==> config.mk <==
export PLATFORM = ihp-sg13g2
export DESIGN_NAME = hazard_ctrl
export DESIGN_NICKNAME = d
export VERILOG_FILES = /design/src/rtl/hazard_pkg.sv /design/src/rtl/hazard_ctrl_fwd_sel.sv /design/src/rtl/hazard_ctrl.sv
export SDC_FILE = /design/constraint.sdc
export NUM_CORES = 1
export LEC_CHECK = 0
export BUFFER_PORTS_ARGS = -buffer_cell sg13g2_buf_4
export CORE_ASPECT_RATIO = 0.75
export CORE_UTILIZATION = 45
export CTS_CLUSTER_DIAMETER = 50
export DETAILED_ROUTE_END_ITERATION = 8
export PLACE_DENSITY = 0.78
export SYNTH_ARGS = -nofsm -noshare
export SYNTH_HDL_FRONTEND = slang
export SYNTH_HIERARCHICAL = 1
export SYNTH_SLANG_ARGS = --single-unit
==> constraint.sdc <==
create_clock -name CLK -period 4.25 [get_ports CLK]
set_input_delay 0.2125 -clock CLK [delete_from_list [all_inputs] [get_ports CLK]]
set_output_delay 0.2125 -clock CLK [all_outputs]
set_load 0.1 [all_outputs]
==> src/rtl/hazard_pkg.sv <==
// Shared types for the pipeline hazard controller.
package hazard_pkg;

  // Execute-stage ALU operand source
  typedef enum logic [1:0] {
    FWD_RF  = 2'b00,
    FWD_WB  = 2'b01,
    FWD_MEM = 2'b10
  } fwd_sel_t;

  // Memory-wait sequencer states
  typedef enum logic {
    RUN      = 1'b0,
    MEM_WAIT = 1'b1
  } hz_state_t;

endpackage

==> src/rtl/hazard_ctrl_fwd_sel.sv <==
// Forwarding comparator for one Execute-stage operand.
// Memory stage has priority over Writeback, and x0 is never forwarded.
module fwd_sel
  import hazard_pkg::*;
#(
  parameter int unsigned ADDRESS_WIDTH = 5
) (
  input  logic [ADDRESS_WIDTH-1:0] rs,
  input  logic [ADDRESS_WIDTH-1:0] rd_m,
  input  logic [ADDRESS_WIDTH-1:0] rd_w,
  input  logic                     reg_write_m,
  input  logic                     reg_write_w,
  output fwd_sel_t                 sel
);

  // Pick the youngest in-flight producer of rs
  always_comb begin
    sel = FWD_RF;
    if (reg_write_m && (rd_m != '0) && (rd_m == rs))
      sel = FWD_MEM;
    else if (reg_write_w && (rd_w != '0) && (rd_w == rs))
      sel = FWD_WB;
  end

endmodule

==> src/rtl/hazard_ctrl.sv <==
// Pipeline sequencing controller: stall/flush generation, forwarding selects,
// memory-wait watchdog and saturating performance counters.
module hazard_ctrl
  import hazard_pkg::*;
#(
  parameter int unsigned ADDRESS_WIDTH = 5,
  parameter int unsigned CNT_WIDTH     = 32,
  parameter int unsigned TIMEOUT       = 255
) (
  input  logic                     CLK,
  input  logic                     RST,
  input  logic [ADDRESS_WIDTH-1:0] Rs1D,
  input  logic [ADDRESS_WIDTH-1:0] Rs2D,
  input  logic [ADDRESS_WIDTH-1:0] Rs1E,
  input  logic [ADDRESS_WIDTH-1:0] Rs2E,
  input  logic [ADDRESS_WIDTH-1:0] RdE,
  input  logic [ADDRESS_WIDTH-1:0] RdM,
  input  logic [ADDRESS_WIDTH-1:0] RdW,
  input  logic                     RegWriteM,
  input  logic                     RegWriteW,
  input  logic                     MemReadE,
  input  logic                     PCSrcE,
  input  logic                     DMemReqM,
  input  logic                     DMemReadyM,
  output logic                     StallF,
  output logic                     StallD,
  output logic                     StallE,
  output logic                     StallM,
  output logic                     FlushD,
  output logic                     FlushE,
  output logic                     FlushW,
  output fwd_sel_t                 ForwardAE,
  output fwd_sel_t                 ForwardBE,
  output logic                     MemTimeout,
  output logic [CNT_WIDTH-1:0]     StallCycles,
  output logic [CNT_WIDTH-1:0]     FlushCount
);

  localparam int unsigned WCW = (TIMEOUT < 2) ? 1 : $clog2(TIMEOUT + 1);
  localparam logic [WCW-1:0] WAIT_MAX = WCW'(TIMEOUT);

  hz_state_t      state;
  logic [WCW-1:0] wait_cnt;
  logic           lw_stall;
  logic           mem_stall;

  fwd_sel #(.ADDRESS_WIDTH(ADDRESS_WIDTH)) u_fwd_a (
    .rs          (Rs1E),
    .rd_m        (RdM),
    .rd_w        (RdW),
    .reg_write_m (RegWriteM),
    .reg_write_w (RegWriteW),
    .sel         (ForwardAE)
  );

  fwd_sel #(.ADDRESS_WIDTH(ADDRESS_WIDTH)) u_fwd_b (
    .rs          (Rs2E),
    .rd_m        (RdM),
    .rd_w        (RdW),
    .reg_write_m (RegWriteM),
    .reg_write_w (RegWriteW),
    .sel         (ForwardBE)
  );

  assign lw_stall  = MemReadE && (RdE != '0) && ((RdE == Rs1D) || (RdE == Rs2D));
  assign mem_stall = DMemReqM && !DMemReadyM;

  // Prioritised stall/flush decode; a taken branch during a memory wait is
  // held in the frozen E stage and resolves again on the release cycle
  always_comb begin
    StallF = 1'b0;
    StallD = 1'b0;
    StallE = 1'b0;
    StallM = 1'b0;
    FlushD = 1'b0;
    FlushE = 1'b0;
    FlushW = 1'b0;
    if (RST) begin
      FlushD = 1'b1;
      FlushE = 1'b1;
      FlushW = 1'b1;
    end else if (mem_stall) begin
      StallF = 1'b1;
      StallD = 1'b1;
      StallE = 1'b1;
      StallM = 1'b1;
      FlushW = 1'b1;
    end else if (PCSrcE) begin
      FlushD = 1'b1;
      FlushE = 1'b1;
    end else if (lw_stall) begin
      StallF = 1'b1;
      StallD = 1'b1;
      FlushE = 1'b1;
    end
  end

  // Memory-wait sequencer with sticky watchdog
  always_ff @(posedge CLK) begin
    if (RST) begin
      state      <= RUN;
      wait_cnt   <= '0;
      MemTimeout <= 1'b0;
    end else begin
      case (state)
        RUN: begin
          if (mem_stall) begin
            state    <= MEM_WAIT;
            wait_cnt <= WCW'(1);
          end
        end
        MEM_WAIT: begin
          if (DMemReadyM || !DMemReqM) begin
            state    <= RUN;
            wait_cnt <= '0;
          end else if (wait_cnt == WAIT_MAX) begin
            MemTimeout <= 1'b1;
          end else begin
            wait_cnt <= wait_cnt + WCW'(1);
          end
        end
        default: begin
          state    <= RUN;
          wait_cnt <= '0;
        end
      endcase
    end
  end

  // Saturating stall and flush performance counters
  always_ff @(posedge CLK) begin
    if (RST) begin
      StallCycles <= '0;
      FlushCount  <= '0;
    end else begin
      if (StallF && (StallCycles != '1))
        StallCycles <= StallCycles + CNT_WIDTH'(1);
      if (PCSrcE && !mem_stall && (FlushCount != '1))
        FlushCount <= FlushCount + CNT_WIDTH'(1);
    end
  end

endmodule

==> ihp-sg13g2_excerpts/config.mk <==
# From ihp-sg13g2/config.mk (excerpt)
# A value set with ?= is a default, which the design's own settings replace.
export DONT_USE_CELLS += \
sg13g2_lgcp_1 \
sg13g2_sighold \
sg13g2_slgcp_1 \
sg13g2_dfrbp_2
export IO_PLACER_V ?= Metal2
export IO_PLACER_H ?= Metal3
export MIN_ROUTING_LAYER    ?= Metal2
export MAX_ROUTING_LAYER    ?= Metal5
==> ihp-sg13g2_excerpts/tech.lef <==
# From ihp-sg13g2/lef/sg13g2_tech.lef (excerpt)
LAYER Metal2
  TYPE ROUTING ;
  DIRECTION VERTICAL ;
  PITCH 0.48 ;
  WIDTH 0.20 ;
END Metal2
LAYER Metal3
  TYPE ROUTING ;
  DIRECTION HORIZONTAL ;
  PITCH 0.42 ;
  WIDTH 0.20 ;
END Metal3
LAYER Metal4
  TYPE ROUTING ;
  DIRECTION VERTICAL ;
  PITCH 0.48 ;
  WIDTH 0.20 ;
END Metal4
LAYER Metal5
  TYPE ROUTING ;
  DIRECTION HORIZONTAL ;
  PITCH 0.42 ;
  WIDTH 0.20 ;
END Metal5
# From ihp-sg13g2/lef/sg13g2_stdcell.lef (excerpt)
SITE CoreSite
  CLASS CORE ;
  SIZE 0.48 BY 3.78 ;
END CoreSite
==> ihp-sg13g2_excerpts/setRC.tcl <==
# From ihp-sg13g2/setRC.tcl (excerpt)
# Resistance in kohm and capacitance in pF, per um of wire. Final timing uses extracted values instead.
set_layer_rc -layer Metal2 -resistance 2.53519E-03 -capacitance 1.69121E-04
set_layer_rc -layer Metal3 -resistance 1.54329E-03 -capacitance 1.82832E-04
set_layer_rc -layer Metal4 -resistance 6.31424E-04 -capacitance 1.66454E-04
set_layer_rc -layer Metal5 -resistance 6.84051E-04 -capacitance 8.57431E-05
set_wire_rc -signal -resistance 2.07259E-03 -capacitance 1.73072E-04
set_wire_rc -clock -resistance 2.48603E-03 -capacitance 1.44812E-04
==> ihp-sg13g2_excerpts/cells.lib <==
/* An excerpt, not the whole library; the values are those that the flow read. It holds, for a
   selection of cell families, the type with the most total area after synthesis (run 1). It also
   covers part of the worst setup path after layout (run 1). Some of that path's arcs have their
   delay table, in full. Of an arc's conditions, only those that set its delay on the path are kept.
   Other cells, attributes and tables are omitted. */
/* ihp-sg13g2/lib/sg13g2_stdcell_typ_1p20V_25C.lib */
library (sg13g2_stdcell_typ_1p20V_25C) {
  delay_model : table_lookup;
  capacitive_load_unit (1,pf);
  leakage_power_unit : "1pW";
  time_unit : "1ns";
  voltage_unit : "1V";
  nom_temperature : 25;
  nom_voltage : 1.2;
  operating_conditions (sg13g2_stdcell_typ_1p20V_25C) {
    process : 1;
    temperature : 25;
    voltage : 1.2;
  }
  lu_table_template (TIMING_DELAY_7x7ds1) {
    variable_1 : input_net_transition;
    variable_2 : total_output_net_capacitance;
  }
  cell (sg13g2_dfrbpq_1) {
    area : 48.9888;
    cell_leakage_power : 510.516;
    pin (Q) {
      direction : "output";
      function : "IQ";
      max_capacitance : 0.3;
      timing () {
        related_pin : "CLK";
        timing_sense : non_unate;
        timing_type : rising_edge;
        cell_rise (TIMING_DELAY_7x7ds1) {
          index_1 ("0.0186, 0.0966, 0.174, 0.3294, 0.6408, 1.263, 2.5074");
          index_2 ("0.001, 0.0234, 0.039, 0.0648, 0.108, 0.18, 0.3");
          values ( \
            "0.156312, 0.221556, 0.264872, 0.336742, 0.456284, 0.655461, 0.98727", \
            "0.193883, 0.259702, 0.303134, 0.374646, 0.494267, 0.693571, 1.02603", \
            "0.219552, 0.28525, 0.328671, 0.400172, 0.519756, 0.718981, 1.05283", \
            "0.258003, 0.323679, 0.367198, 0.438686, 0.558207, 0.75734, 1.0894", \
            "0.313349, 0.378983, 0.422406, 0.494019, 0.613563, 0.812697, 1.14462", \
            "0.389671, 0.455303, 0.498808, 0.570266, 0.689911, 0.889149, 1.22102", \
            "0.492522, 0.55849, 0.601935, 0.673454, 0.793027, 0.992345, 1.32417" \
          );
        }
      }
    }
    pin (CLK) {
      direction : "input";
      capacitance : 0.00276968;
      rise_capacitance : 0.00296935;
      fall_capacitance : 0.00253673;
    }
    pin (D) {
      direction : "input";
      capacitance : 0.00141962;
      rise_capacitance : 0.00140953;
      fall_capacitance : 0.00142972;
    }
    pin (RESET_B) {
      direction : "input";
      capacitance : 0.00508666;
      rise_capacitance : 0.00509659;
      fall_capacitance : 0.00507838;
    }
    ff (IQ,IQN) {
      clear : "RESET_B'";
      clocked_on : "CLK";
      next_state : "D";
    }
  }
  cell (sg13g2_nand4_1) {
    area : 10.8864;
    pin (Y) {
      direction : "output";
      function : "!(A*B*C*D)";
      max_capacitance : 0.3;
      timing () {
        related_pin : "C";
        timing_sense : negative_unate;
        timing_type : combinational;
        cell_fall (TIMING_DELAY_7x7ds1) {
          index_1 ("0.0186, 0.0966, 0.174, 0.3294, 0.6408, 1.263, 2.5074");
          index_2 ("0.001, 0.0234, 0.039, 0.0648, 0.108, 0.18, 0.3");
          values ( \
            "0.0791897, 0.257114, 0.379621, 0.581898, 0.920276, 1.48483, 2.42468", \
            "0.10484, 0.287102, 0.410026, 0.612881, 0.951772, 1.51633, 2.45636", \
            "0.122763, 0.31317, 0.436788, 0.639716, 0.978718, 1.5433, 2.48382", \
            "0.149237, 0.359991, 0.487556, 0.692292, 1.03187, 1.59691, 2.53813", \
            "0.184844, 0.43981, 0.57861, 0.793643, 1.13878, 1.70466, 2.64554", \
            "0.231357, 0.56474, 0.728882, 0.968928, 1.3381, 1.91894, 2.86522", \
            "0.305536, 0.750595, 0.96008, 1.24848, 1.67121, 2.30329, 3.28792" \
          );
        }
      }
    }
    pin (A) {
      direction : "input";
      capacitance : 0.00287103;
      rise_capacitance : 0.00290247;
      fall_capacitance : 0.00283958;
    }
    pin (B) {
      direction : "input";
      capacitance : 0.00301034;
      rise_capacitance : 0.00310698;
      fall_capacitance : 0.00291369;
    }
    pin (C) {
      direction : "input";
      capacitance : 0.00302907;
      rise_capacitance : 0.00313842;
      fall_capacitance : 0.00291972;
    }
    pin (D) {
      direction : "input";
      capacitance : 0.00299934;
      rise_capacitance : 0.00312127;
      fall_capacitance : 0.00287742;
    }
  }
  cell (sg13g2_nor2_1) {
    area : 7.2576;
    cell_leakage_power : 82.9235;
    pin (Y) {
      direction : "output";
      function : "!(A+B)";
      max_capacitance : 0.3;
    }
    pin (A) {
      direction : "input";
      capacitance : 0.00304068;
      rise_capacitance : 0.00301218;
      fall_capacitance : 0.00306918;
    }
    pin (B) {
      direction : "input";
      capacitance : 0.00291906;
      rise_capacitance : 0.00299277;
      fall_capacitance : 0.00284534;
    }
  }
  cell (sg13g2_xor2_1) {
    area : 14.5152;
    cell_leakage_power : 184.817;
    pin (X) {
      direction : "output";
      function : "(A^B)";
      max_capacitance : 0.3;
      timing () {
        related_pin : "B";
        timing_sense : positive_unate;
        timing_type : combinational;
        when : "!A";
        cell_fall (TIMING_DELAY_7x7ds1) {
          index_1 ("0.0186, 0.0966, 0.174, 0.3294, 0.6408, 1.263, 2.5074");
          index_2 ("0.001, 0.0234, 0.039, 0.0648, 0.108, 0.18, 0.3");
          values ( \
            "0.0809645, 0.141876, 0.177067, 0.234528, 0.330408, 0.490294, 0.756544", \
            "0.112178, 0.174534, 0.210026, 0.267472, 0.363279, 0.522967, 0.78912", \
            "0.133433, 0.197358, 0.233275, 0.290774, 0.386687, 0.546587, 0.812502", \
            "0.163567, 0.230612, 0.266597, 0.324382, 0.420676, 0.5805, 0.846538", \
            "0.203263, 0.277128, 0.313833, 0.37142, 0.467291, 0.6271, 0.893498", \
            "0.253888, 0.337879, 0.376417, 0.43392, 0.530161, 0.689753, 0.955462", \
            "0.313236, 0.417072, 0.460775, 0.52154, 0.618794, 0.779204, 1.04564" \
          );
        }
      }
    }
    pin (A) {
      direction : "input";
      capacitance : 0.00574527;
      rise_capacitance : 0.00581365;
      fall_capacitance : 0.00567688;
    }
    pin (B) {
      direction : "input";
      capacitance : 0.00513561;
      rise_capacitance : 0.00521677;
      fall_capacitance : 0.00505445;
    }
  }
}
## Cells and area after synthesis (run 1), for the excerpt's cell types

Cells by type:

| library cell | number | area of all instances (um^2) |
|---|---|---|
| dfrbpq_1 | 74 | 3625.2 |
| xor2_1 | 37 | 537.1 |
| nor2_1 | 57 | 413.7 |
| nand4_1 | 23 | 250.4 |
| types not in the excerpt (28) | 363 | 3572.3 |
| all cells | 554 | 8398.6 |

## Worst setup path after layout (run 1), arc by arc

With extracted wires. A load is pins plus wire; the timer also models wire resistance, so a delay can differ from the table's value at that load.

- Kind: register -> register
- Clock arrival at the launching flip-flop: 0.2919 ns

Arc by arc:

| library cell | timing arc | edges | wire delay to the input (ns) | input slew (ns) | load capacitance (pF) | arc delay (ns) |
|---|---|---|---|---|---|---|
| dfrbpq_1 | CLK->Q | rise->rise | 0.0000 | 0.0274 | 0.0320 | 0.2496 |
| and4_1 | A->X | rise->rise | 0.0004 | 0.1353 | 0.0213 | 0.2320 |
| nand4_1 | C->Y | rise->fall | 0.0003 | 0.1103 | 0.0458 | 0.4670 |
| nor4_2 | B->Y | fall->rise | 0.0018 | 0.5154 | 0.0358 | 0.4342 |
| nand4_1 | D->Y | rise->fall | 0.0005 | 0.3815 | 0.0069 | 0.2132 |
| xor2_1 | B->X | fall->fall | 0.0001 | 0.1322 | 0.0041 | 0.1306 |
| nor2_1 | B->Y | fall->rise | 0.0000 | 0.0629 | 0.0032 | 0.0622 |

- Arrival: 2.0838 ns
- Data required time: 4.4203 ns
- Slack: 2.3364 ns

==> results of run 1 <==
[area by class of cell]
type | count | area, um^2
tie cells | 74 | 537
inverters | 37 | 201
fillers | 915 | 6490
repair buffers | 143 | 1890
flip-flops and latches | 74 | 3630
multi-input cells | 411 | 4320
clock buffers | 17 | 749
clock inverters | 6 | 32.7
[metrics by stage]
step	utilization (%)	power [mW]	worst slack (ns)	instance area (um^2)
3_5_place_dp	59.3	1.08	2.36	10600
2_1_floorplan	-	1.03	1.90	8930
5_1_grt	63.6	1.93	2.15	11400
4_1_cts	63.6	1.88	2.35	11400
3_3_place_gp	59.3	1.08	2.49	10600
6_report	63.6	1.88	2.34	11400
[routing by layer]
metal   vias to the layer above  routed length (um)
Metal5                        -                   0
Metal4                        2                 472
Metal3                       97                7110
Metal2                     1996               10600
Metal1                     2350                   -
[worst max-delay path, delay by kind of cell, from the launching register on]
family           cells  cell delay [ns]
XOR/XNOR             1             0.13
flip-flops           1             0.25
AND/OR/NAND/NOR      5             1.40
[sequential cells by signal (all words and copies together), names as in the netlist]
name	cells
state	1
wait_cnt	8
MemTimeout	1
FlushCount	32
StallCycles	32
[power by group through the flow]
stage | Combinational [mW] | Clock, mW | Sequential (mW)
finish | 0.121 | 0.804 | 0.951
floorplan | 0.0626 | 0 | 0.967
global route | 0.130 | 0.846 | 0.951
CTS | 0.119 | 0.814 | 0.951
global placement | 0.116 | 0 | 0.959
detailed placement | 0.119 | 0 | 0.959
[path summary, 6_finish.rpt]
| path | start | endpoint | slack, ns | cells after the start |
|---|---|---|---|---|
| min | RST | StallCycles[16] | 0.15 | 3 |
| max reg2reg | FlushCount[0] | FlushCount[18] | 2.34 | 6 |
| max | FlushCount[0] | FlushCount[18] | 2.34 | 6 |
| min reg2reg | MemTimeout | MemTimeout | 0.30 | 2 |
[cell usage in the layout, fill, tap and decap left out, drive strengths merged]
master,instances
a21oi,36
or4,5
a22oi,6
inv,43
and2,9
and3,7
nand4,23
xor2,37
xnor2,14
nand2,23
nor2b,11
buf,160
nor2,59
and4,13
nand3,45
nor3,42
nand3b,5
o21ai,16
a21o,19
nor4,21
tiehi,74
or3,2
or2,5
mux2,3
dfrbpq,74
a221oi,5
nand2b,5
[cell families after synthesis]
kind of cell | Yosys count | share of synthesized area [%]
AND/OR/NAND/NOR | 275 | 31.9
AO/OA/AOI/OAI | 82 | 10.1
flip-flops | 74 | 43.2
buffers and inverters | 68 | 5.29
XOR/XNOR | 51 | 8.81
multiplexers | 3 | 0.648
other | 1 | 0.0864
==> results.ini, run 1 <==
[run_status]
outcome = complete, but fails checks
violations = fanout limit

[clock_tree]
cts_hold_buffers = 0
clock_path_buffers = 2
cts.clk_slew.worst_paths_ns = 0.03
cts_resized = 0
clock_sinks = 74
cts-root-buf = buf_8
insertion_delay_ns = 0.30
cts_tree = built
h-tree-depth = 4
post_cts.repair.setup_buffers = 0
cts_buffers = 17

[logic_synthesis]
avgSynthCellArea_um2 = 15.2
yosysWarnings = 5
synth_top_area_cell = dfrbpq_1
syn_area_mm2 = 0.00840
synth_common_cells = 74 x dfrbpq_1, 57 x nor2_1, 45 x nand3_1
yosysMostFrequentCell = dfrbpq_1
synth-seq-cells = 74
synth_top_area_share_pct = 43.2
yosysUniqueCellTypes = 32
syn_inst = 554
synth_ff_type = dfrbpq_1
yosysSeqAreaShare_pct = 43.2
netlist_top_cells_area = dfrbpq_1 43%, xor2_1 6.4%, nor2_1 4.9%, nand3_1 4.9%, nor3_1 4.1%

[routing]
ant_nets = 0
post_drt_via_cell_ratio = 5.83
drtIter0Drc = 334
drc_errors = 0
totalWireLength_um = 18200
first_pass_iters = 5
wire_per_inst_um = 23.9
vias = 4445

[timing]
worst_pin_slew_ns = 0.515
drv_fanout = 1
holdWs_ns = 0.152
period_share_pct = 45.0
maxSlewViolCount = 0
setup_viol = 0
fin_crit_ns = 1.91
max_freq_mhz = 523
rsz0062_at_grt = no
tns_ns = 0
slew_headroom_pct = 79.4
fin_skew_ns = 0.00943
hold_viol_final = 0

[floorplanning]
core_mm2 = 0.0179
dieHeight_um = 153
ioPinCount = 119
die_w_um = 193
core.rowCount = 30
tap_cells = 0
dieArea_mm2 = 0.0296
initial_utilization_pct = 47.0

[global_routing]
top_usage_layer = Metal2
grt_use_metal3_pct = 11.9
antenna_found_initial = 0
grt_pass1_wl_um = 29000
grt_use_metal2_pct = 22.4
grt_overflow = 0
grt_max_degree = 17
metal4_usage_pct = 0.104
grt_pass1_vias = 4485
grt_use_total_pct = 8.35

[critical_path]
worstPathArrival_ns = 2.08
cp_slowest_stage_delay_ns = 0.47
crit_fanout = 8
cp.required_ns = 4.42
crit_chain = and4_1, nand4_1, nor4_2, nand4_1, xor2_1, nor2_1
cpMostUsedCell = nand4_1
critPathCaptureType = flip-flop
setup.worst_path.start_class = flip-flop
critical_path_class = reg -> reg
cp_slowest_cell = nand4_1

[pwr]
seqPwrFrac_pct = 50.7
netSwitchingPower_uw = 315
p_leak_nw = 480
peakVddDrop_uv = 6800
power_frac_comb_pct = 6.4
pwr_density_cell_mw_per_mm2 = 165
clockPowerShare_pct = 42.9
internal-power_mw = 1.56
swShare_pct = 16.8

[placement]
place.gp.congestion = 0.499
dp.cells = 739
port_buffers = 118
dpl.hpwl_um = 14900

[layout]
final_nets = 801
drive_gt1_share_pct = 19.3
n_antenna_cell = 0
final-instance-count-excl-fill = 762
area_growth_pct = 35.3

[job]
max_cap_violations = 0

[hold_path]
min_path_type = in -> reg

Power figures use the tool's default switching activity.
==> inputs of run 2 (changes only) <==
--- a/config.mk
+++ b/config.mk
@@ -5,12 +5,13 @@
 export SDC_FILE = /design/constraint.sdc
 export NUM_CORES = 1
 export LEC_CHECK = 0
+export ABC_AREA = 1
 export BUFFER_PORTS_ARGS = -buffer_cell sg13g2_buf_4
 export CORE_ASPECT_RATIO = 0.75
 export CORE_UTILIZATION = 45
 export CTS_CLUSTER_DIAMETER = 50
 export DETAILED_ROUTE_END_ITERATION = 8
-export PLACE_DENSITY = 0.78
+export PLACE_DENSITY = 0.8
 export SYNTH_ARGS = -nofsm -noshare
 export SYNTH_HDL_FRONTEND = slang
 export SYNTH_HIERARCHICAL = 1
==> constraint.sdc (replaced) <==
create_clock -name CLK -period 1.55 [get_ports CLK]
set_input_delay 0.0775 -clock CLK [delete_from_list [all_inputs] [get_ports CLK]]
set_output_delay 0.0775 -clock CLK [all_outputs]
set_load 0.1 [all_outputs]
==> run 2 against run 1 <==
  * Fmax shrank 19%
  * Largest cell class unchanged
  * Final area grew 22%
  * Largest power group unchanged
  * Area after synthesis grew 2.4%
  * The flow finishes with violations (fanout limit, setup timing)
==> results.ini, run 2 <==
[run_status]
outcome = complete, but fails checks
violations = fanout limit, setup timing

[floorplanning]
initial_utilization_pct = 46.2
dieHeight_um = 155
core_mm2 = 0.0186
die_w_um = 195
core.rowCount = 31
dieArea_mm2 = 0.0301
ioPinCount = 119
tap_cells = 0

[critical_path]
crit_chain = nand3_1, nor3_2, nand4_1, nor3_2, nand4_1, nor3_2, nand3_1, nor3_2, nand3_1, nor3_2, nand3_1, buf_4, buf_16, nand2_2, buf_8, nand2_2, a21oi_2
critical_path_class = reg -> reg
worstPathArrival_ns = 2.52
cp_slowest_cell = dfrbpq_2
critPathCaptureType = flip-flop
reg2regPathDepth = 17
cpMostUsedCell = nor3_2
crit_fanout = 6
cp_slowest_stage_delay_ns = 0.18
cp.required_ns = 1.71
setup.worst_path.start_class = flip-flop

[clock_tree]
cts_buffers = 17
cts_hold_buffers = 0
insertion_delay_ns = 0.30
h-tree-depth = 4
clock_sinks = 74
cts.clk_slew.worst_paths_ns = 0.03
clock_path_buffers = 2
cts_tree = built
cts-root-buf = buf_8

[pwr]
clockPowerShare_pct = 43.2
p_leak_nw = 409
seqPwrFrac_pct = 48.6
peakVddDrop_uv = 4860
pwr_density_cell_mw_per_mm2 = 388
swShare_pct = 18.4
internal-power_mw = 4.39
netSwitchingPower_uw = 990
power_frac_comb_pct = 8.2

[routing]
totalWireLength_um = 23100
drtIter0Drc = 483
wl_metal4_um = 1500
wl_metal3_um = 9000
first_pass_iters = 4
wire_per_inst_um = 21.9
wl_metal2_um = 12600
ant_nets = 0
post_drt_via_cell_ratio = 5.29
vias = 5569
drc_errors = 0

[timing]
tns_ns = -45.93
fin_skew_ns = 0.00973
period_share_pct = 152
max_freq_mhz = 425
maxSlewViolCount = 0
hold_viol_final = 0
setup_slack_ns = -0.803
holdWs_ns = 0.130
setup_viol = 64
rsz0062_at_grt = yes
drv_fanout = 1
worst_pin_slew_ns = 0.290
slew_headroom_pct = 88.4
fin_crit_ns = 2.35

[placement]
dpl_worst_slack_ns = -0.672
place.gp.congestion = 0.547
placed_area_mm2 = 0.0116
dpl.hpwl_um = 15100
port_buffers = 118

[logic_synthesis]
syn_area_mm2 = 0.00860
synth-seq-cells = 74
synth_common_cells = 127 x nand2_1, 80 x inv_1, 74 x dfrbpq_1
yosysUniqueCellTypes = 28
netlist_top_cells_area = dfrbpq_1 42%, nand2_1 11%, a21oi_1 7.3%, nand3_1 6.9%, xnor2_1 6.4%
yosysMostFrequentCell = nand2_1
synthMuxAreaShare_pct = 0
synth_top_area_share_pct = 42.2
avgSynthCellArea_um2 = 13.3
synth_top_area_cell = dfrbpq_1
yosys.area_share.simple_pct = 32.8
synth-xor-area-share_pct = 7.77
synth_ff_type = dfrbpq_1
synth_comb_area_leader = simple AND/OR/NAND/NOR gates
yosysSeqAreaShare_pct = 42.2
yosysWarnings = 5
synth_compound_area_share_pct = 8.65
syn_inst = 647

[global_routing]
grt_pass1_wl_um = 35800
antenna_found_initial = 0
grt_use_total_pct = 10.2
grt_pass1_vias = 5536
grt_overflow = 0
grt_max_degree = 17

[hold_path]
min_path_type = in -> reg
min_path_cells = 3

[layout]
stdcell_area_mm2 = 0.0139
drive_gt1_share_pct = 30.2
area_growth_pct = 61.2
n_antenna_cell = 0
largestRegisters = FlushCount (32), StallCycles (32), wait_cnt (8)
fill_cells = 834
final_common_cell = buf_1
layout_common_cells = 183 x buf_1, 122 x buf_4, 83 x inv_1
final_nets = 1082

[job]
max_cap_violations = 0

==> run 2: changes by cell type in the layout (fill, tap and decap cells not counted), moves of 24 or more <==
cell     before  now
buf_1        25  183
nand2_2       0   64
nand2_1      23   67
inv_1        43   83
xor2_1       37    8
a21oi_2       0   27
nor3_1       38   14
xnor2_1      14   38
==> run 2: cell type report <==
cell class / instances / area [um^2] / share of cell area [%]
Multi-Input combinational cell: 463 / 4690 / 33.8
Sequential cell: 74 / 3650 / 26.3
Tie cell: 74 / 537 / 3.87
Inverter: 82 / 455 / 3.29
Clock buffer: 26 / 815 / 5.88
Timing Repair Buffer: 327 / 3690 / 26.6
Clock inverter: 6 / 32.7 / 0.236
==> run 2: kinds of logic (layout without fill, tap and decap cells) <==
logic type | Yosys count | count (layout)
AO/OA/AOI/OAI | 81 | 81
flip-flops | 74 | 74
other | 1 | 74
AND/OR/NAND/NOR | 336 | 336
buffers and inverters | 109 | 441
XOR/XNOR | 46 | 46
==> run 2: final timing paths <==
path	slack [ns]	endpoint	from
setup / recovery	-0.80	FlushCount[8]	FlushCount[2]
hold / removal	0.13	wait_cnt[1]	RST
setup reg to reg	-0.80	FlushCount[8]	FlushCount[2]
hold reg to reg	0.29	wait_cnt[3]	wait_cnt[3]
==> run 2: worst max-delay path: cells and delay by family, from the launching register on <==
kind / cells / cell delay [ns]
AND/OR/NAND/NOR: 13 / 1.66
flip-flops: 1 / 0.18
buffers and inverters: 3 / 0.31
AO/OA/AOI/OAI: 1 / 0.07
==> run 2: timing repair <==
item	CTS	global route
gates cloned	0	0
gates resized for setup	79	49
pin swaps	31	36
setup endpoints to repair	64	71
setup buffers	123	19
==> run 2: per-stage QoR <==
stage	util, %	std cells	total power [mW]
after floorplan	-	720	2.89
after global placement	62.4	924	3.04
after detailed placement	62.4	925	3.04
after CTS	73.0	1047	5.36
after global routing	74.4	1052	5.53
final	74.4	1052	5.38
==> run 2: per-layer routing <==
metal,share of wire (%),track usage [%]
Metal2,54,27.5
Metal5,0,0
Metal4,6.5,0.692
Metal3,39,14.2
==> run 2: power by group through the flow <==
stage | Clock (mW) | Combinational [mW] | Sequential, mW
after floorplan | 0 | 0.205 | 2.69
after global placement | 0 | 0.400 | 2.64
after detailed placement | 0 | 0.404 | 2.64
after CTS | 2.33 | 0.418 | 2.61
after global routing | 2.44 | 0.474 | 2.62
final | 2.33 | 0.440 | 2.62
==> inputs of run 3 (changes only) <==
--- a/config.mk
+++ b/config.mk
@@ -12,6 +12,7 @@
 export CTS_CLUSTER_DIAMETER = 50
 export DETAILED_ROUTE_END_ITERATION = 8
 export PLACE_DENSITY = 0.8
+export SKIP_CTS_REPAIR_TIMING = 1
 export SYNTH_ARGS = -nofsm -noshare
 export SYNTH_HDL_FRONTEND = slang
 export SYNTH_HIERARCHICAL = 1
==> run 3 against run 2 <==
  * The run still ends with fanout limit, setup timing unresolved
  * Sequential power barely moved
  * Clock skew fell by 0.0041 ns
  * Fmax fell by 0.20%
  * Critical path type unchanged
==> results.ini, run 3 (synthesis results as in run 2) <==
[clock_tree]
h-tree-depth = 4
clock_sinks = 74
cts-root-buf = buf_8
cts.clk_slew.worst_paths_ns = 0.03
clock_path_buffers = 2
cts_tree = built
insertion_delay_ns = 0.29
cts_buffers = 17

[global_routing]
grt_max_degree = 17
antenna_found_initial = 0
grt_use_total_pct = 8.43
grt_pass1_wl_um = 30400
grt_pass1_vias = 5032
grt_overflow = 0

[timing]
setup_slack_ns = -0.808
worst_pin_slew_ns = 0.270
drv_fanout = 1
maxSlewViolCount = 0
slew_headroom_pct = 89.2
setup_viol = 64
period_share_pct = 152
rsz0062_at_grt = yes
hold_viol_final = 0
holdWs_ns = 0.112
fin_skew_ns = 0.00564
fin_crit_ns = 2.36
max_freq_mhz = 424

[critical_path]
cpMostUsedCell = nor3_2
cp_slowest_stage_delay_ns = 0.21
r2r_setup_slack_ns = -0.81
critPathCaptureType = flip-flop
critical_path_class = reg -> reg
worstPathArrival_ns = 2.52
cp.required_ns = 1.71
crit_fanout = 5
cp_slowest_cell = nand4_1
critPathBufInv = 3
crit_chain = nand3_1, nor3_2, nand4_1, nor3_2, nand4_1, nor3_2, nand3_1, nor3_2, nand3_1, nor3_2, nand3_1, buf_8, buf_1, nand2_2, buf_8, nand2_2, a21oi_2
setup.worst_path.start_class = flip-flop
critical_path.top_delay_family = simple AND/OR/NAND/NOR gates

[floorplanning]
die_w_um = 195
dieHeight_um = 155
tap_cells = 0
dieArea_mm2 = 0.0301
core.rowCount = 31
initial_utilization_pct = 46.2
ioPinCount = 119
core_mm2 = 0.0186

[routing]
totalWireLength_um = 20200
post_drt_via_cell_ratio = 5.11
wire_per_inst_um = 20.5
wl_metal4_um = 468
vias = 5028
drtIter0Drc = 290
ant_nets = 0
drc_errors = 0
wl_metal2_um = 11300
wl_metal3_um = 8340
first_pass_iters = 4

[placement]
dpl_worst_slack_ns = -0.672
placed_area_mm2 = 0.0116
dp.cells = 925
dpl.hpwl_um = 15100
place.gp.congestion = 0.547
port_buffers = 118

[pwr]
clockPowerShare_pct = 42.9
pwr_density_cell_mw_per_mm2 = 400
peakVddDrop_uv = 8600
power_frac_comb_pct = 8.2
netSwitchingPower_uw = 959
p_leak_nw = 427
seqPwrFrac_pct = 48.9
internal-power_mw = 4.39
swShare_pct = 17.9

[run_status]
outcome = complete, but fails checks
violations = fanout limit, setup timing

[layout]
final-instance-count-excl-fill = 984
area_growth_pct = 55.7
layout_common_cells = 123 x buf_1, 118 x buf_4, 83 x inv_1
final_nets = 1014
stdcell_area_mm2 = 0.0134
largestRegisters = FlushCount (32), StallCycles (32), wait_cnt (8)
drive_gt1_share_pct = 31.7
n_antenna_cell = 0
final_common_cell = buf_1
fill_cells = 901

[job]
max_cap_violations = 0

[hold_path]
min_path_type = in -> reg

==> run 3: changes by cell type in the layout (fill, tap and decap cells not counted), sizes merged <==
cell	before	now
buf	353	285
==> run 3: area by class of cell <==
type | count | area [um^2] | share of cell area (%)
Clock inverter | 6 | 32.7 | 0.244
Inverter | 82 | 455 | 3.40
Tie cell | 74 | 537 | 4.01
Sequential cell | 74 | 3650 | 27.2
Timing Repair Buffer | 259 | 3200 | 23.9
Clock buffer | 26 | 815 | 6.09
Multi-Input combinational cell | 463 | 4700 | 35.1
==> run 3: metal layers <==
metal	global-route usage, %	share of wire [%]
Metal2	21.3	56
Metal3	13.4	41
Metal4	0	2.3
Metal5	0	0.079
==> run 3: path summary, 6_finish.rpt <==
path,start,to,cells past startpoint
worst max-delay path,FlushCount[0],FlushCount[4],17
worst min-delay path,PCSrcE,FlushCount[6],5
worst min register to register,wait_cnt[3],wait_cnt[3],2
worst max register to register,FlushCount[0],FlushCount[4],17
==> run 3: metrics by stage <==
stage	utilization, %	total power, mW	TNS, ns
finish	71.9	5.35	-45.60
global route	71.9	5.50	-57.41
CTS	67.0	5.35	-38.00
detailed placement	62.4	3.04	-36.27
global placement	62.4	3.04	-29.73
floorplan	-	2.89	-49.10
==> run 3: power groups by stage <==
stage	Clock, mW	Combinational (mW)	Sequential (mW)
2_1_floorplan	0	0.205	2.69
3_3_place_gp	0	0.400	2.64
3_5_place_dp	0	0.404	2.64
4_1_cts	2.33	0.406	2.61
5_1_grt	2.41	0.475	2.62
6_report	2.30	0.439	2.62
==> run 3: worst reg2reg max path, delay by kind of cell, from the launching register on <==
family	cells	stage delay (ns)
compound gates	1	0.07
buf+inv	3	0.32
simple gates	13	1.65
flops	1	0.18
